$ cat config.mk
export PLATFORM = asap7
export DESIGN_NAME = uart_tx_sched
export DESIGN_NICKNAME = d
export VERILOG_FILES = /design/src/rtl/uart_pkg.sv /design/src/rtl/uart_rr_arb.sv /design/src/rtl/uart_tx_sched.sv
export SDC_FILE = /design/constraint.sdc
export NUM_CORES = 1
export LEC_CHECK = 0
export ABC_AREA = 1
export ABC_CLOCK_PERIOD_IN_PS = 410
export BUFFER_PORTS_ARGS = -buffer_cell BUFx2_ASAP7_75t_R
export CAP_MARGIN = 20
export CELL_PAD_IN_SITES_DETAIL_PLACEMENT = 0
export CELL_PAD_IN_SITES_GLOBAL_PLACEMENT = 2
export CORE_MARGIN = 1.5
export CORE_UTILIZATION = 30
export CORNER = TC
export CTS_CLUSTER_DIAMETER = 40
export DETAILED_ROUTE_END_ITERATION = 8
export PLACE_DENSITY = 0.84
export SLEW_MARGIN = 25
export SYNTH_ARGS = -nofsm -noshare
export SYNTH_HDL_FRONTEND = slang
export SYNTH_SLANG_ARGS = --single-unit
$ cat constraint.sdc
# times in ps, capacitances in fF
create_clock -name clk -period 410 [get_ports clk]
set_clock_uncertainty 15 [all_clocks]
set_input_delay 20.5 -clock clk [delete_from_list [all_inputs] [get_ports clk]]
set_output_delay 20.5 -clock clk [all_outputs]
set_load 2 [all_outputs]
$ cat src/rtl/uart_pkg.sv
`default_nettype none
// ============================================================================
// Module  : uart_pkg
// Purpose : Shared definitions for the UART transmit scheduler. It holds the
//           scheduler state type, the byte width, and the default number of
//           requesters.
// Ports   : none (package)
// Config  : UART_TX_SCHED_TIMEOUT_EN (used by uart_tx_sched, not here)
// Revision: 1.0 - initial release
// ============================================================================
package uart_pkg;

    localparam int c_BYTE_W       = 8;
    localparam int c_DEFAULT_NREQ = 4;

    typedef enum logic [1:0] {
        S_IDLE      = 2'd0,
        S_LOAD      = 2'd1,
        S_WAIT_BUSY = 2'd2,
        S_WAIT_DONE = 2'd3
    } sched_state_t;

endpackage : uart_pkg
`default_nettype wire

$ cat src/rtl/uart_rr_arb.sv
`default_nettype none
// ============================================================================
// Module  : uart_rr_arb
// Purpose : Combinational round-robin selector. The search begins at index
//           i_ptr and wraps. The first asserted request wins.
// Ports   : i_req  - request vector
//           i_ptr  - index where the search starts
//           o_gnt  - one-hot grant (all zero when no request is set)
//           o_idx  - index of the granted request
//           o_any  - at least one request is asserted
// Revision: 1.0 - initial release
// ============================================================================
module uart_rr_arb #(
    parameter int NREQ = 4
) (
    input  logic [NREQ-1:0]         i_req,
    input  logic [$clog2(NREQ)-1:0] i_ptr,
    output logic [NREQ-1:0]         o_gnt,
    output logic [$clog2(NREQ)-1:0] o_idx,
    output logic                    o_any
);
    localparam int             c_IW = $clog2(NREQ);
    localparam logic [c_IW:0]  c_N  = (c_IW + 1)'(NREQ);

    logic [2*NREQ-1:0] w_dbl;
    logic [NREQ-1:0]   w_rot;
    logic [c_IW-1:0]   w_off;
    logic [c_IW:0]     w_sum;

    // Rotate the requests so that bit 0 corresponds to the pointer position.
    assign w_dbl = {i_req, i_req} >> i_ptr;
    assign w_rot = w_dbl[NREQ-1:0];

    // Scan from the highest offset down, so the lowest set offset wins.
    always_comb begin
        w_off = '0;
        for (int off = NREQ - 1; off >= 0; off--) begin
            if (w_rot[off]) begin
                w_off = c_IW'(off);
            end
        end
    end

    // Convert the offset back to an absolute index, wrapping modulo NREQ.
    assign w_sum = {1'b0, i_ptr} + {1'b0, w_off};
    assign o_idx = (w_sum >= c_N) ? (w_sum[c_IW-1:0] - c_N[c_IW-1:0])
                                  : w_sum[c_IW-1:0];
    assign o_any = |i_req;
    assign o_gnt = o_any ? ({{(NREQ-1){1'b0}}, 1'b1} << o_idx) : '0;

endmodule : uart_rr_arb
`default_nettype wire

$ cat src/rtl/uart_tx_sched.sv
`default_nettype none
// ============================================================================
// Module  : uart_tx_sched
// Purpose : Shares one UART transmitter among NREQ byte requesters using
//           round-robin arbitration. A grant produces a one-cycle load pulse
//           and a req_ready pulse. The FSM then follows tx_busy through the
//           frame.
// Ports   : clk, rst         - clock, async active-high reset
//           req_valid/data   - per-requester pending byte (8 bits each)
//           req_ready        - one-hot accept pulse
//           tx_data/valid    - byte and load pulse to the transmitter
//           tx_busy          - transmitter frame in progress
//           grant_id         - current or last granted requester
//           sched_busy       - FSM not in IDLE
//           timeout_err      - pulse when tx_busy never rose after a load
// Config  : UART_TX_SCHED_TIMEOUT_EN - enables the WAIT_BUSY timeout; when
//           it is undefined, timeout_err is tied low.
// Revision: 1.0 - initial release
// ============================================================================
module uart_tx_sched
    import uart_pkg::*;
#(
    parameter int NREQ        = c_DEFAULT_NREQ,
    parameter int TIMEOUT_CYC = 64
) (
    input  logic                     clk,
    input  logic                     rst,
    input  logic [NREQ-1:0]          req_valid,
    input  logic [c_BYTE_W*NREQ-1:0] req_data,
    output logic [NREQ-1:0]          req_ready,
    output logic [c_BYTE_W-1:0]      tx_data,
    output logic                     tx_data_valid,
    input  logic                     tx_busy,
    output logic [$clog2(NREQ)-1:0]  grant_id,
    output logic                     sched_busy,
    output logic                     timeout_err
);
    localparam int              c_IW   = $clog2(NREQ);
    localparam logic [c_IW-1:0] c_LAST = c_IW'(NREQ - 1);

    sched_state_t          r_state;
    logic [NREQ-1:0]       r_req_ready;
    logic [c_BYTE_W-1:0]   r_tx_data;
    logic                  r_tx_valid;
    logic [c_IW-1:0]       r_grant_id;
    logic                  r_sched_busy;
    logic [c_IW-1:0]       r_ptr;

    logic [NREQ-1:0]       w_gnt;
    logic [c_IW-1:0]       w_idx;
    logic                  w_any;
    logic [c_BYTE_W-1:0]   w_byte [NREQ];

    // Split the flat data bus into per-requester bytes.
    for (genvar g = 0; g < NREQ; g++) begin : g_bytes
        assign w_byte[g] = req_data[g*c_BYTE_W +: c_BYTE_W];
    end

    uart_rr_arb #(
        .NREQ (NREQ)
    ) u_arb (
        .i_req (req_valid),
        .i_ptr (r_ptr),
        .o_gnt (w_gnt),
        .o_idx (w_idx),
        .o_any (w_any)
    );

`ifdef UART_TX_SCHED_TIMEOUT_EN
    localparam int             c_TW      = $clog2(TIMEOUT_CYC);
    // The load cycle counts as the first cycle of the window, so the error
    // is registered in the cycle TIMEOUT_CYC after the load pulse.
    localparam logic [c_TW-1:0] c_TO_LAST = c_TW'(TIMEOUT_CYC - 2);
    logic [c_TW-1:0] r_to_cnt;
    logic            r_timeout_err;
`endif

    always_ff @(posedge clk or posedge rst) begin
        if (rst) begin
            r_state      <= S_IDLE;
            r_req_ready  <= '0;
            r_tx_data    <= '0;
            r_tx_valid   <= 1'b0;
            r_grant_id   <= '0;
            r_sched_busy <= 1'b0;
            r_ptr        <= '0;
`ifdef UART_TX_SCHED_TIMEOUT_EN
            r_to_cnt      <= '0;
            r_timeout_err <= 1'b0;
`endif
        end else begin
            r_req_ready <= '0;
            r_tx_valid  <= 1'b0;
`ifdef UART_TX_SCHED_TIMEOUT_EN
            r_timeout_err <= 1'b0;
`endif
            case (r_state)
                S_IDLE: begin
                    if (w_any && !tx_busy) begin
                        r_state      <= S_LOAD;
                        r_sched_busy <= 1'b1;
                        r_req_ready  <= w_gnt;
                        r_tx_valid   <= 1'b1;
                        r_tx_data    <= w_byte[w_idx];
                        r_grant_id   <= w_idx;
                        // The next search starts just past the winner, so a
                        // requester that holds valid goes behind the others.
                        r_ptr        <= (w_idx == c_LAST) ? '0 : w_idx + 1'b1;
                    end
                end
                S_LOAD: begin
                    r_state <= S_WAIT_BUSY;
`ifdef UART_TX_SCHED_TIMEOUT_EN
                    r_to_cnt <= '0;
`endif
                end
                S_WAIT_BUSY: begin
                    if (tx_busy) begin
                        r_state <= S_WAIT_DONE;
`ifdef UART_TX_SCHED_TIMEOUT_EN
                    end else if (r_to_cnt == c_TO_LAST) begin
                        // Drop the frame and treat the byte as consumed.
                        r_state       <= S_IDLE;
                        r_sched_busy  <= 1'b0;
                        r_timeout_err <= 1'b1;
                    end else begin
                        r_to_cnt <= r_to_cnt + 1'b1;
`endif
                    end
                end
                S_WAIT_DONE: begin
                    if (!tx_busy) begin
                        r_state      <= S_IDLE;
                        r_sched_busy <= 1'b0;
                    end
                end
                default: begin
                    r_state      <= S_IDLE;
                    r_sched_busy <= 1'b0;
                end
            endcase
        end
    end

    assign req_ready     = r_req_ready;
    assign tx_data       = r_tx_data;
    assign tx_data_valid = r_tx_valid;
    assign grant_id      = r_grant_id;
    assign sched_busy    = r_sched_busy;
`ifdef UART_TX_SCHED_TIMEOUT_EN
    assign timeout_err   = r_timeout_err;
`else
    assign timeout_err   = 1'b0;
`endif

endmodule : uart_tx_sched
`default_nettype wire

# Word-level counts from Yosys, hierarchy flattened
# Index checks and enable logic that the tools add are counted.
word_totals:
  ff_bits: 20
  latchBits: 0
  mem_bits_rw: 0
  romBits: 0
  input_bits: 39
  out_inout_bits: 17
  wordCells: 48
  memories: 0
op_classes:
  n_addsub: 2
  mul: 0
  n_div: 0
  order_cmp: 1
  eq_ne: 7
  n_shift: 2
  muxes: 20
  bitwise: 1
  reduce_logical: 8
ops:
  columns: ["operator", "n"]
  rows:
  - ["$bmux 8 s2", 1]
  - ["$mux 2", 8]
  - ["$mux 8", 2]
  - ["$mux 4", 3]
  - ["$pmux 2 s4", 1]
  - ["$shr 8x2->4", 1]
  - ["$eq 2x2->1 const B", 3]
  - ["$ne 2x2->1 const B", 3]
  - ["$reduce_and 3->1", 2]
  - ["$mux 1", 4]
  - ["$reduce_or 4->1", 1]
  - ["$shl 1x2->4 const A", 1]
  - ["$ge 3x3->1 const B", 1]
  - ["$not 2->3", 1]
  - ["$add 2x1->2 const B", 1]
  - ["$add 2x2->2", 1]
  - ["$eq 2x1->1 const B", 1]
  - ["$logic_not 2->1", 1]
  - ["$pmux 1 s2", 1]
  - ["$reduce_and 2->1", 1]
  - ["$reduce_bool 2->1", 1]
  - ["$logic_and 1x1->1", 1]
  - ["$logic_not 1->1", 1]

# Longest topological paths before layout
# Gate-level depths: netlist (run 1).
logic_depth:
  word_depth: 10
  ltp_mapped: 12

# By module
# From an unflattened synthesis (run 1), not the netlist that was laid out.
hier_totals:
  cells_unflattened: 223
  area_unflattened_um2: 27.133
modules_own_cells:
  columns: ["mod", "n_inst", "cells_per_inst", "area_each_um2", "seq_area_each_um2"]
  rows:
  - ["uart_tx_sched", 1, 149, 19.114, 7.582]
  - ["uart_rr_arb", 1, 74, 8.019, 0.000]

# Worst setup path after synthesis (run 1)
# Ideal clock, no wire load.
synth_timing:
  kind: "register -> register"
  start: "reg r_ptr[0]"
  end: "reg r_tx_data[7], in the netlist tx_data[7]"
  t_arrival_ps: 330.8
  required_ps: 371.2
  setup_slack_ps: 40.4
  path_stages_with_launch: 12
  path_buffers: 2
  cell_sequence: "DFFASRHQNx1 > BUFx12f > NAND2x2 > INVx2 > OAI21x1 > NAND2x1 > AOI21x1 > NOR3x2 > BUFx6f > XOR2x2 > AOI21x1 > AOI21x1"
synth_between:
  elab_chain_len: 10
synth_lines:
  columns: ["element", "line_no", "text"]
  rows:
  - ["start: declaration", "uart_tx_sched.sv:47", "logic [c_IW-1:0] r_ptr;"]
  - ["start signal: assignment", "uart_tx_sched.sv:108", "r_ptr <= (w_idx == c_LAST) ? '0 : w_idx + 1'b1;"]
  - ["$shr 8x2->4", "uart_rr_arb.sv:31", "assign w_dbl = {i_req, i_req} >> i_ptr;"]
  - ["$mux 2 (4 in series)", "uart_rr_arb.sv:38", "if (w_rot[off]) begin"]
  - ["$add 2x2->2 *", "uart_rr_arb.sv:45", "assign w_sum = {1'b0, i_ptr} + {1'b0, w_off};"]
  - ["$not 2->3 (implied by the code) *", "uart_tx_sched.sv:104", "r_tx_data <= w_byte[w_idx];"]
  - ["$bmux 8 s2 *", "uart_tx_sched.sv:104", null]
  - ["$mux 8 (implied by the code) * (2 in series)", "uart_tx_sched.sv:104", null]
  - ["end signal: assignment", "uart_tx_sched.sv:104", null]
  - ["end: declaration", "uart_tx_sched.sv:43", "logic [c_BYTE_W-1:0] r_tx_data;"]
# Mark *: on every way between the ends. The rest lies on a longest branch, timed or not. The select of a mux whose other input is x is not followed.
# A chain may end at the register's enable or synchronous reset.

# Worst setup path after layout (run 1)
layout_timing:
  start: "reg r_ptr[0]"
  end: "reg r_tx_data[2], in the netlist tx_data[2]"
# Same word-level chain as after synthesis.

==> out/metrics.yaml, run 1 <==
clock_tree.buffer_depth: 2
tritoncts: "done"
crit_slowest_cell: "DFFASRHQNx1"
status: "finished, final reports clean"
grt_start_max_net_pins: 21
syn_area_um2: 26.8
ios: 56
avgSynthCellArea_um2: 0.128
place_ws_ps: 36.4
synthAdderAreaFrac: 0
final_common_cell: "BUFx2"
die_w_um: 12.5
drtAntennaViolNets: 0
row_count: 34
cp-start-kind: "register"
syn2layout_area_growth_pct: 32.2
path_delay_family: "buffers and inverters"
crit_start: "r_ptr[0]"
path_cells: "BUFx6f > INVx3 > NAND2x1 > AOI21x1 > NOR2x2 > OAI21x1 > NAND3x2 > BUFx5 > NAND3x1 > OAI21x1 > BUFx2 > NOR2x1 > OAI21x1 > BUFx2"
min_path_type: "in2reg"
final-hold-violation-count: 0
setup_violations: 0
ys_ff_latch: 20
multi_input_area_um2: 16.4
synth_comb_area_leader: "simple AND/OR/NAND/NOR gates"
cts_root_buf: "BUFx2"
grt_pass1_wl_um: 946
slew_headroom: 0.468
htreeDepth: 1
wl_m2_um: 206
clk_latency_ps: 48
r2r_start: "r_ptr[0]"
setup_slack_ps: 17.9
clkSlewWorstSetupHoldPaths_ps: 37
irDropWorstVdd_mv: 4.39
max_stage_delay_ps: 66
endpoint_kind: "register"
wire_per_inst_um: 1.47
synth-warning-count: 1
hp-start: "req_data[5]"
critPathMostFrequentCell: "OAI21x1"
fin_total_pwr_w: 0.000605
worstPathArrival_ps: 425
viasPerCell: 5.29
yosysTopAreaCellShare: 0.282
drtIter0Drc: 45
hold_ws_ps: 7.00
grt.total_usage: 0.0468
dieArea_um2: 155
seq_area_um2: 7.58
synth-seq-area-share: 0.282
fp.dieH_um: 12.5
max_freq_ghz: 2.55
synth-simple-area-share: 0.338
synth_compound_area_frac: 0.255
syn_inst: 209
dp_hpwl_um: 464
synth_xor_xnor_area_share: 0.0120
yosysTopAreaCell: "DFFASRHQNx1"
drive_gt1_frac: 0.379
io_buffers: 54
dr.pass1.iters: 2
rsz0062_at_grt: "false"
nFillCells: 467
place_congestion: 0.514
setup_tns_ps: 0
cts_buffers: 3
yosysUniqueCellTypes: 27
ys_top_cells_by_area: "DFFASRHQNx1 (28%), OAI21x1 (18%), NAND3x1 (9.0%), NAND2x1 (7.8%), AOI21x1 (5.6%)"
drt_wl_total_um: 558
worstMarginPinSlew_ps: 170
grt_pass1_vias: 2069
worstPathMaxFanout: 16
cp.buffers_inverters: 5
wl_m4_um: 43
start_util: 0.311
crit_type: "reg2reg"
min_period_over_period: 0.956
min_period_ps: 392
drc_errors: 0
diodes: 0
clkSinkCount: 20
p_per_area_nw_per_um2: 17000
cap_violations: 0
core_um2: 86.3
vias: 2006
static-leakage-power_nw: 23.2
final_nets: 351
required_ps: 443
final_cell_mix: "BUFx2 (83), OAI21x1 (41), INVx1 (31), NAND2x1 (24)"
slew_violations: 0
dr_wl_m3_um: 271
grt_overflow: 0
==> per-layer routing <==
layer / GRT usage / share of wire / up-vias
M1: - / - / 842
M2: 0.100 / 0.37 / 1046
M3: 0.0932 / 0.49 / 84
M4: 0.0149 / 0.077 / 34
M5: 0.0201 / 0.065 / 0
M6: 0 / 0 / 0
M7: 0 / 0 / -
==> logic make-up (layout without fill, tap and decap cells) <==
family | after synthesis | count (layout)
xor gates and xnor gates | 2 | 3
and+or+nand+nor | 79 | 79
buffers and inverters | 46 | 128
other | 2 | 21
AOI/OAI and AO/OA | 60 | 60
DFF | 20 | 20
==> per-stage QoR <==
step           utilization  instance area (um^2)  std cells
3_3_place_gp         0.384                  33.1        348
2_1_floorplan            -                  27.7        228
6_report             0.411                  35.5        379
3_5_place_dp         0.384                  33.1        348
4_1_cts              0.409                  35.3        378
5_1_grt              0.411                  35.5        379
==> synth_stat cells, drive strengths merged <==
cell	number
AND2	4
DFFASRHQN	20
NOR2	22
AND4	1
TIELO	1
INV	37
NOR3	1
AND3	3
BUF	9
NAND2	30
OR3	2
XOR2	2
NAND3	16
AOI21	13
AO21	4
TIEHI	1
OAI21	41
OA21	2
==> what timing repair did <==
item,4_1_cts,5_1_grt
endpoints found under the setup margin,0,4
resized for setup,0,2
hold buffers,26,0
setup buffers,0,0
hold endpoints to repair,30,0
==> layout make-up <==
type / count / area share
Tap cell: 68 / 0.0559
Clock inverter: 1 / 0.00206
Clock buffer: 3 / 0.00617
Timing Repair Buffer: 87 / 0.184
Sequential cell: 20 / 0.214
Inverter: 37 / 0.0493
Tie cell: 21 / 0.0259
Multi-Input combinational cell: 142 / 0.463
==> where the power goes <==
group          internal [W]  switching (W)
Clock            0.00000863      0.0000189
Sequential        0.0000845     0.00000959
Combinational      0.000178       0.000305
Total              0.000271       0.000334
==> path summary, 6_finish.rpt <==
path | end | slack (ps) | cells after the start
max | tx_data[2] | 18 | 14
min | tx_data[5] | 7 | 6
max reg2reg | tx_data[2] | 18 | 14
min reg2reg | grant_id[0] | 41 | 1
max in group asynchronous | req_ready[0] | 339 | 3
min in group asynchronous | tx_data_valid | 10 | 3
==> worst min-delay path: cells and delay by family <==
family / cells / cell delay (ps)
buffers and inverters: 2 / 33
AND/OR/NAND/NOR: 1 / 9
AO/OA/AOI/OAI: 3 / 28
==> state kept, by name, indices dropped and copies added, names as in the netlist <==
register,count
r_state,2
tx_data_valid,1
grant_id,2
r_ptr,2
sched_busy,1
tx_data,8
req_ready,4
Power figures use the tool's default switching activity.
==> inputs of run 2 (changes only) <==
--- a/config.mk
+++ b/config.mk
@@ -16,7 +16,7 @@
 export CORNER = TC
 export CTS_CLUSTER_DIAMETER = 40
 export DETAILED_ROUTE_END_ITERATION = 8
-export PLACE_DENSITY = 0.84
+export PLACE_DENSITY_LB_ADDON = 0.08
 export SLEW_MARGIN = 25
 export SYNTH_ARGS = -nofsm -noshare
 export SYNTH_HDL_FRONTEND = slang
==> run 2 against run 1 <==
Count of clock-buffer cells in the layout grew 1. Wire length grew 11%. Global-route usage grew 0.27 points. Clock power grew 21%. Sequential power grew 2%. Core utilization grew 0.61 points. Largest cell class unchanged. Flip-flop and latch count is the same. Via count grew 2.2%. Critical endpoint is now tx_data[4]. Worst setup slack lost 3.7 ps. Largest power group unchanged. Sequential share of layout area shrank 0.31 points.
==> out/metrics.yaml, run 2 (synthesized netlist as in run 1, its figures left out) <==
viasPerCell: 5.38  # +1.7%
clock_tree.buffer_depth: 2  # unchanged
htreeDepth: 1  # unchanged
seq_area_um2: 7.58  # unchanged
grt_overflow: 0  # unchanged
io_buffers: 54  # unchanged
final_common_cell: "BUFx2"
grt_pass1_wl_um: 983  # +3.9%
setup_tns_ps: 0  # unchanged
clk_latency_ps: 47  # about the same
die_w_um: 12.5  # unchanged
start_util: 0.311  # unchanged
worstPathMaxFanout: 10  # -6
slew_headroom: 0.448  # -0.0206
p_seq_frac: 0.152  # -0.004
tritoncts: "done"
clkSlewWorstSetupHoldPaths_ps: 35  # -2 ps
cp-start-kind: "register"
final-hold-violation-count: 0  # unchanged
worstMarginPinSlew_ps: 177  # +6.60 ps
largest_reg_flops: 8  # unchanged
cts_root_buf: "BUFx2"
crit_type: "reg2reg"
core_um2: 86.3  # unchanged
status: "finished, final reports clean"
final_nets: 353  # +0.57%
min_period_over_period: 0.965  # +0.00901
grt_pass1_vias: 2000  # -3.3%
wire_per_inst_um: 1.63  # +11%
drtIter0Drc: 28  # -38%
dp_hpwl_um: 485  # +4.7%
place_inst: 349  # +0.29%
p_per_area_nw_per_um2: 17600  # +3.2%
drc_errors: 0  # unchanged
syn2layout_area_growth_pct: 34.1
dieArea_um2: 155  # unchanged
drive_gt1_frac: 0.380  # +0.000770
final_cell_mix: "BUFx2 (82), OAI21x1 (41), INVx1 (31), NAND2x1 (24)"
nFillCells: 497  # +6.4%
p_clk_frac: 0.053  # +0.007
dr.pass1.iters: 3  # +1
fp.dieH_um: 12.5  # unchanged
endpoint_kind: "register"
drtAntennaViolNets: 0  # unchanged
rsz0062_at_grt: "false"
row_count: 34  # unchanged
min_period_ps: 396  # +3.69 ps
setup_violations: 0  # unchanged
required_ps: 427  # -15 ps
cts_buffers: 3  # unchanged
grt.total_usage: 0.0496  # +0.00275
cap_violations: 0  # unchanged
slew_violations: 0  # unchanged
ios: 56  # unchanged
place_congestion: 0.492  # -4.3%
drt_wl_total_um: 620  # +11%
clkSinkCount: 20  # unchanged
swShare: 0.543  # -0.00935
p_switching_w: 0.000344  # +3.0%
max_freq_ghz: 2.53  # -0.93%
instances_no_fill: 381  # +0.53%
worstPathArrival_ps: 413  # -12 ps
grt_start_max_net_pins: 21  # unchanged
irDropWorstVdd_mv: 4.44  # +1.1%
combPwrFrac: 0.795  # -0.004
diodes: 0  # unchanged
multi_input_area_um2: 16.6  # +1.1%
vias: 2051  # +2.2%
intPower_w: 0.000289  # +6.9%
min_path_type: "in2reg"
static-leakage-power_nw: 23.9  # +3.2%
-- run 2: changes by cell type in the layout (fill, tap and decap cells not counted) --
cell / delta
BUFx10: +1
BUFx5: -1
INVx3: -1
BUFx2: -1
BUFx8: +1
XOR2x1: +1
BUFx4f: +2
-- run 2: area by class of cell --
class,instances,share of cell area
tap,68,0.0551
timing repair buffer,88,0.188
tie,21,0.0255
sequential,20,0.211
multi-input combinational,143,0.461
inverter,37,0.0486
clock buffer,4,0.0109
-- run 2: repair_timing --
item                                    in CTS  in global routing
hold buffers                                25                  0
setup buffers                                0                  1
resized for setup                            0                  4
endpoints found under the hold margin       29                  0
endpoints found under the setup margin       0                  8
-- run 2: critical path: stages (launching register included) --
cell,delay (ps)
DFFASRHQNx1,80
BUFx4f,37
AND2x2,29
OAI21x1,18
NAND2x2,20
AOI21x1,20
AND2x2,26
NOR2x2,23
XOR2x2,53
NOR2x1,20
OAI21x1,15
BUFx2,19
-- run 2: path summary, 6_finish.rpt --
| path | to | start | slack [ps] | depth (start not counted) |
|---|---|---|---|---|
| min in group asynchronous | tx_data_valid | rst | 11 | 3 |
| worst min-delay path | tx_data[7] | req_data[31] | 2 | 5 |
| worst max-delay path | tx_data[4] | r_ptr[0] | 14 | 11 |
| max in group asynchronous | r_state[0] | rst | 334 | 3 |
| worst max register to register | tx_data[4] | r_ptr[0] | 14 | 11 |
| worst min register to register | grant_id[0] | grant_id[0] | 40 | 1 |
-- run 2: per-stage QoR --
stage | area, um^2 | utilization | hold WS [ps] | power [W] | setup WS (ps)
CTS | 35.4 | 0.410 | 1.57 | 0.000612 | 6.92
finish | 36.0 | 0.417 | 1.92 | 0.000633 | 14.3
detailed placement | 33.2 | 0.385 | 33.3 | 0.000550 | 23.1
floorplan | 27.7 | - | 12.7 | 0.000491 | 40.4
global placement | 33.2 | 0.385 | 33.3 | 0.000551 | 27.5
global route | 36.0 | 0.417 | 1.72 | 0.000664 | 0.0522
-- run 2: power by group through the flow --
| stage | combinational [W] | sequential (W) | clock, W |
|---|---|---|---|
| after floorplan | 0.000394 | 0.0000967 | 0 |
| after global placement | 0.000454 | 0.0000976 | 0 |
| after detailed placement | 0.000452 | 0.0000974 | 0 |
| after CTS | 0.000482 | 0.0000959 | 0.0000338 |
| after global routing | 0.000531 | 0.0000972 | 0.0000360 |
| final | 0.000504 | 0.0000960 | 0.0000335 |
-- run 2: routing by layer --
layer | up-vias | GRT usage | routed length (um)
M7 | - | 0 | 0
M6 | 0 | 0 | 0
M5 | 0 | 0.0206 | 34
M4 | 30 | 0.0135 | 48
M3 | 89 | 0.0852 | 264
M2 | 1086 | 0.125 | 273
M1 | 846 | - | -
==> inputs of run 3 (changes only) <==
--- a/config.mk
+++ b/config.mk
@@ -6,7 +6,7 @@
 export NUM_CORES = 1
 export LEC_CHECK = 0
 export ABC_AREA = 1
-export ABC_CLOCK_PERIOD_IN_PS = 410
+export ABC_CLOCK_PERIOD_IN_PS = 420
 export BUFFER_PORTS_ARGS = -buffer_cell BUFx2_ASAP7_75t_R
 export CAP_MARGIN = 20
 export CELL_PAD_IN_SITES_DETAIL_PLACEMENT = 0
@@ -17,6 +17,7 @@
 export CTS_CLUSTER_DIAMETER = 40
 export DETAILED_ROUTE_END_ITERATION = 8
 export PLACE_DENSITY_LB_ADDON = 0.08
+export REMOVE_ABC_BUFFERS = 1
 export SLEW_MARGIN = 25
 export SYNTH_ARGS = -nofsm -noshare
 export SYNTH_HDL_FRONTEND = slang
==> constraint.sdc (replaced) <==
# times in ps, capacitances in fF
create_clock -name clk -period 420 [get_ports clk]
set_clock_uncertainty 15 [all_clocks]
set_input_delay 21 -clock clk [delete_from_list [all_inputs] [get_ports clk]]
set_output_delay 21 -clock clk [all_outputs]
set_load 2 [all_outputs]
==> run 3 against run 2 <==
Worst setup slack improved by 7.5 ps. Wire length decreased by 4.5%. First-iteration DRC count increased by 36%. Largest power group unchanged. Sequential power decreased by 4.0%. Combinational power decreased by 7.3%. Flip-flop and latch count unchanged.
==> out/metrics.yaml, run 3 (synthesized netlist as in run 1, its figures left out) <==
status: "finished, final reports clean"
rsz0062_at_grt: "false"
dr.pass1.iters: 2  # -1
instances_no_fill: 379  # -0.52%
cts_buffers: 3  # unchanged
required_ps: 439  # +11 ps
min_path_type: "in2reg"
final-hold-violation-count: 0  # unchanged
irDropWorstVdd_mv: 4.24  # -4.5%
worstPathMaxFanout: 13  # +3
drive_gt1_frac: 0.383  # +0.00244
final_nets: 351  # -0.57%
min_period_ps: 398  # +2.53 ps
intPower_w: 0.000269  # -6.9%
min_to: "tx_data[1]"
multi_input_area_um2: 16.2  # -2.1%
setup_violations: 0  # unchanged
clkSinkCount: 20  # unchanged
post_cts.repair.setup_buffers: 0  # unchanged
core_um2: 86.3  # unchanged
p_clk_frac: 0.055  # +0.002
path_cells: "BUFx6f > INVx3 > NAND2x1 > AOI21x1 > NOR2x2 > AOI21x1 > AND2x2 > NOR2x2 > XOR2x2 > OAI21x1 > BUFx2 > AOI21x1 > BUFx2"
nFillCells: 524  # +5.4%
cts_root_buf: "BUFx2"
htreeDepth: 1  # unchanged
gr-usage-m3: 0.0860  # +0.000798
r2r_slack_ps: 22  # +7 ps
drc_errors: 0  # unchanged
syn2layout_area_growth_pct: 32.0
slew_violations: 0  # unchanged
place_inst: 348  # -0.29%
grt.total_usage: 0.0498  # +0.000215
grt_pass1_wl_um: 996  # +1.3%
final_cell_mix: "BUFx2 (84), OAI21x1 (41), INVx1 (31), NAND2x1 (24)"
drtAntennaViolNets: 0  # unchanged
tritoncts: "done"
whs_path_depth: 6  # +1
combPwrFrac: 0.789  # -0.006
largest_reg_flops: 8  # unchanged
wire_per_inst_um: 1.56  # -4.0%
clkSlewWorstSetupHoldPaths_ps: 36  # +2 ps
clk_latency_ps: 46  # about the same
crit_type: "reg2reg"
start_util: 0.311  # unchanged
viasPerCell: 5.38  # -0.11%
final_common_cell: "BUFx2"
diodes: 0  # unchanged
r2r_start: "r_ptr[0]"
p_switching_w: 0.000323  # -6.1%
endpoint_kind: "register"
min_period_over_period: 0.948  # -0.0170
clock_tree.buffer_depth: 2  # unchanged
cap_violations: 0  # unchanged
critPathMostFrequentCell: "AOI21x1"
p_seq_frac: 0.156  # +0.004
dp_hpwl_um: 475  # -2.1%
grt_pass1_vias: 2046  # +2.3%
row_count: 34  # unchanged
fp.dieH_um: 12.5  # unchanged
grtUsagem2: 0.124  # -0.000880
fin_total_pwr_w: 0.000592  # -6.5%
slew_headroom: 0.462  # +0.0143
hp-start: "req_data[1]"
grt_overflow: 0  # unchanged
rr_worst_depth: 13  # +2
ios: 56  # unchanged
io_buffers: 54  # unchanged
cp-start-kind: "register"
static-leakage-power_nw: 23.2  # -3.0%
max_freq_ghz: 2.51  # -0.63%
swShare: 0.545  # +0.00233
crit_slowest_cell: "DFFASRHQNx1"
seq_area_um2: 7.58  # unchanged
worstPathArrival_ps: 417  # +4 ps
dieArea_um2: 155  # unchanged
max_stage_delay_ps: 65  # -15 ps
drtIter0Drc: 38  # +36%
grt.busiest_layer: "M2"
drt_wl_total_um: 592  # -4.5%
grt_start_max_net_pins: 21  # unchanged
place_congestion: 0.497  # +0.93%
p_per_area_nw_per_um2: 16700  # -5.0%
die_w_um: 12.5  # unchanged
worstMarginPinSlew_ps: 172  # -4.58 ps
gr-usage-m4: 0.0151  # +0.00156
vias: 2038  # -0.63%
r2r_end: "tx_data[7]"
==> run 3: how the worst max path moves through the flow <==
stage	start	endpoint	slack, ps	depth (start not counted)
2_1_floorplan	r_ptr[0]	r_ptr[1]	-36	10
3_3_place_gp	r_ptr[0]	tx_data[7]	51	11
3_5_place_dp	r_ptr[0]	tx_data[2]	47	11
4_1_cts	r_ptr[0]	tx_data[7]	19	13
5_1_grt	r_ptr[0]	tx_data[1]	3	14
6_report	r_ptr[0]	tx_data[7]	22	13
==> run 3: through the flow <==
| step | setup TNS (ps) | utilization | cell area, um^2 | hold WS [ps] | worst slack (ps) |
|---|---|---|---|---|---|
| 6_report | 0 | 0.411 | 35.4 | 7.43 | 21.7 |
| 3_3_place_gp | 0 | 0.384 | 33.1 | 33.4 | 51.1 |
| 2_1_floorplan | -312 | - | 26.5 | 13.2 | -35.9 |
| 5_1_grt | 0 | 0.411 | 35.4 | 7.98 | 2.66 |
| 4_1_cts | 0 | 0.411 | 35.4 | 6.58 | 19.4 |
| 3_5_place_dp | 0 | 0.384 | 33.1 | 33.9 | 47.3 |
==> run 3: per-layer routing <==
layer	part of all wire	wire, um
M7	0	0
M6	0	0
M5	0.057	34
M4	0.088	52
M3	0.42	251
M2	0.43	254
==> run 3: cell type report <==
cell class                      instances  share of cell area
Inverter                               37              0.0494
Tap cell                               68              0.0559
Tie cell                               21              0.0259
Sequential cell                        20               0.214
Timing Repair Buffer                   88               0.186
Multi-Input combinational cell        141               0.458
Clock buffer                            4              0.0111
==> run 3: power groups by stage <==
stage	clock, W	sequential (W)	combinational, W
2_1_floorplan	0	0.000105	0.000345
3_3_place_gp	0	0.0000942	0.000439
3_5_place_dp	0	0.0000942	0.000438
4_1_cts	0.0000335	0.0000924	0.000474
5_1_grt	0.0000346	0.0000935	0.000497
6_report	0.0000328	0.0000922	0.000467
==> run 3: what timing repair did <==
action / CTS / global route
hold buffers: 27 / 0
endpoints found under the hold margin: 29 / 0
resized for setup: 0 / 0
==> run 3: worst max-delay path: cells and delay by family, from the launching register on <==
family	cells	cell delay, ps
simple gates	4	82
compound gates	4	65
buf+inv	4	97
flops	1	65
xor+xnor	1	57
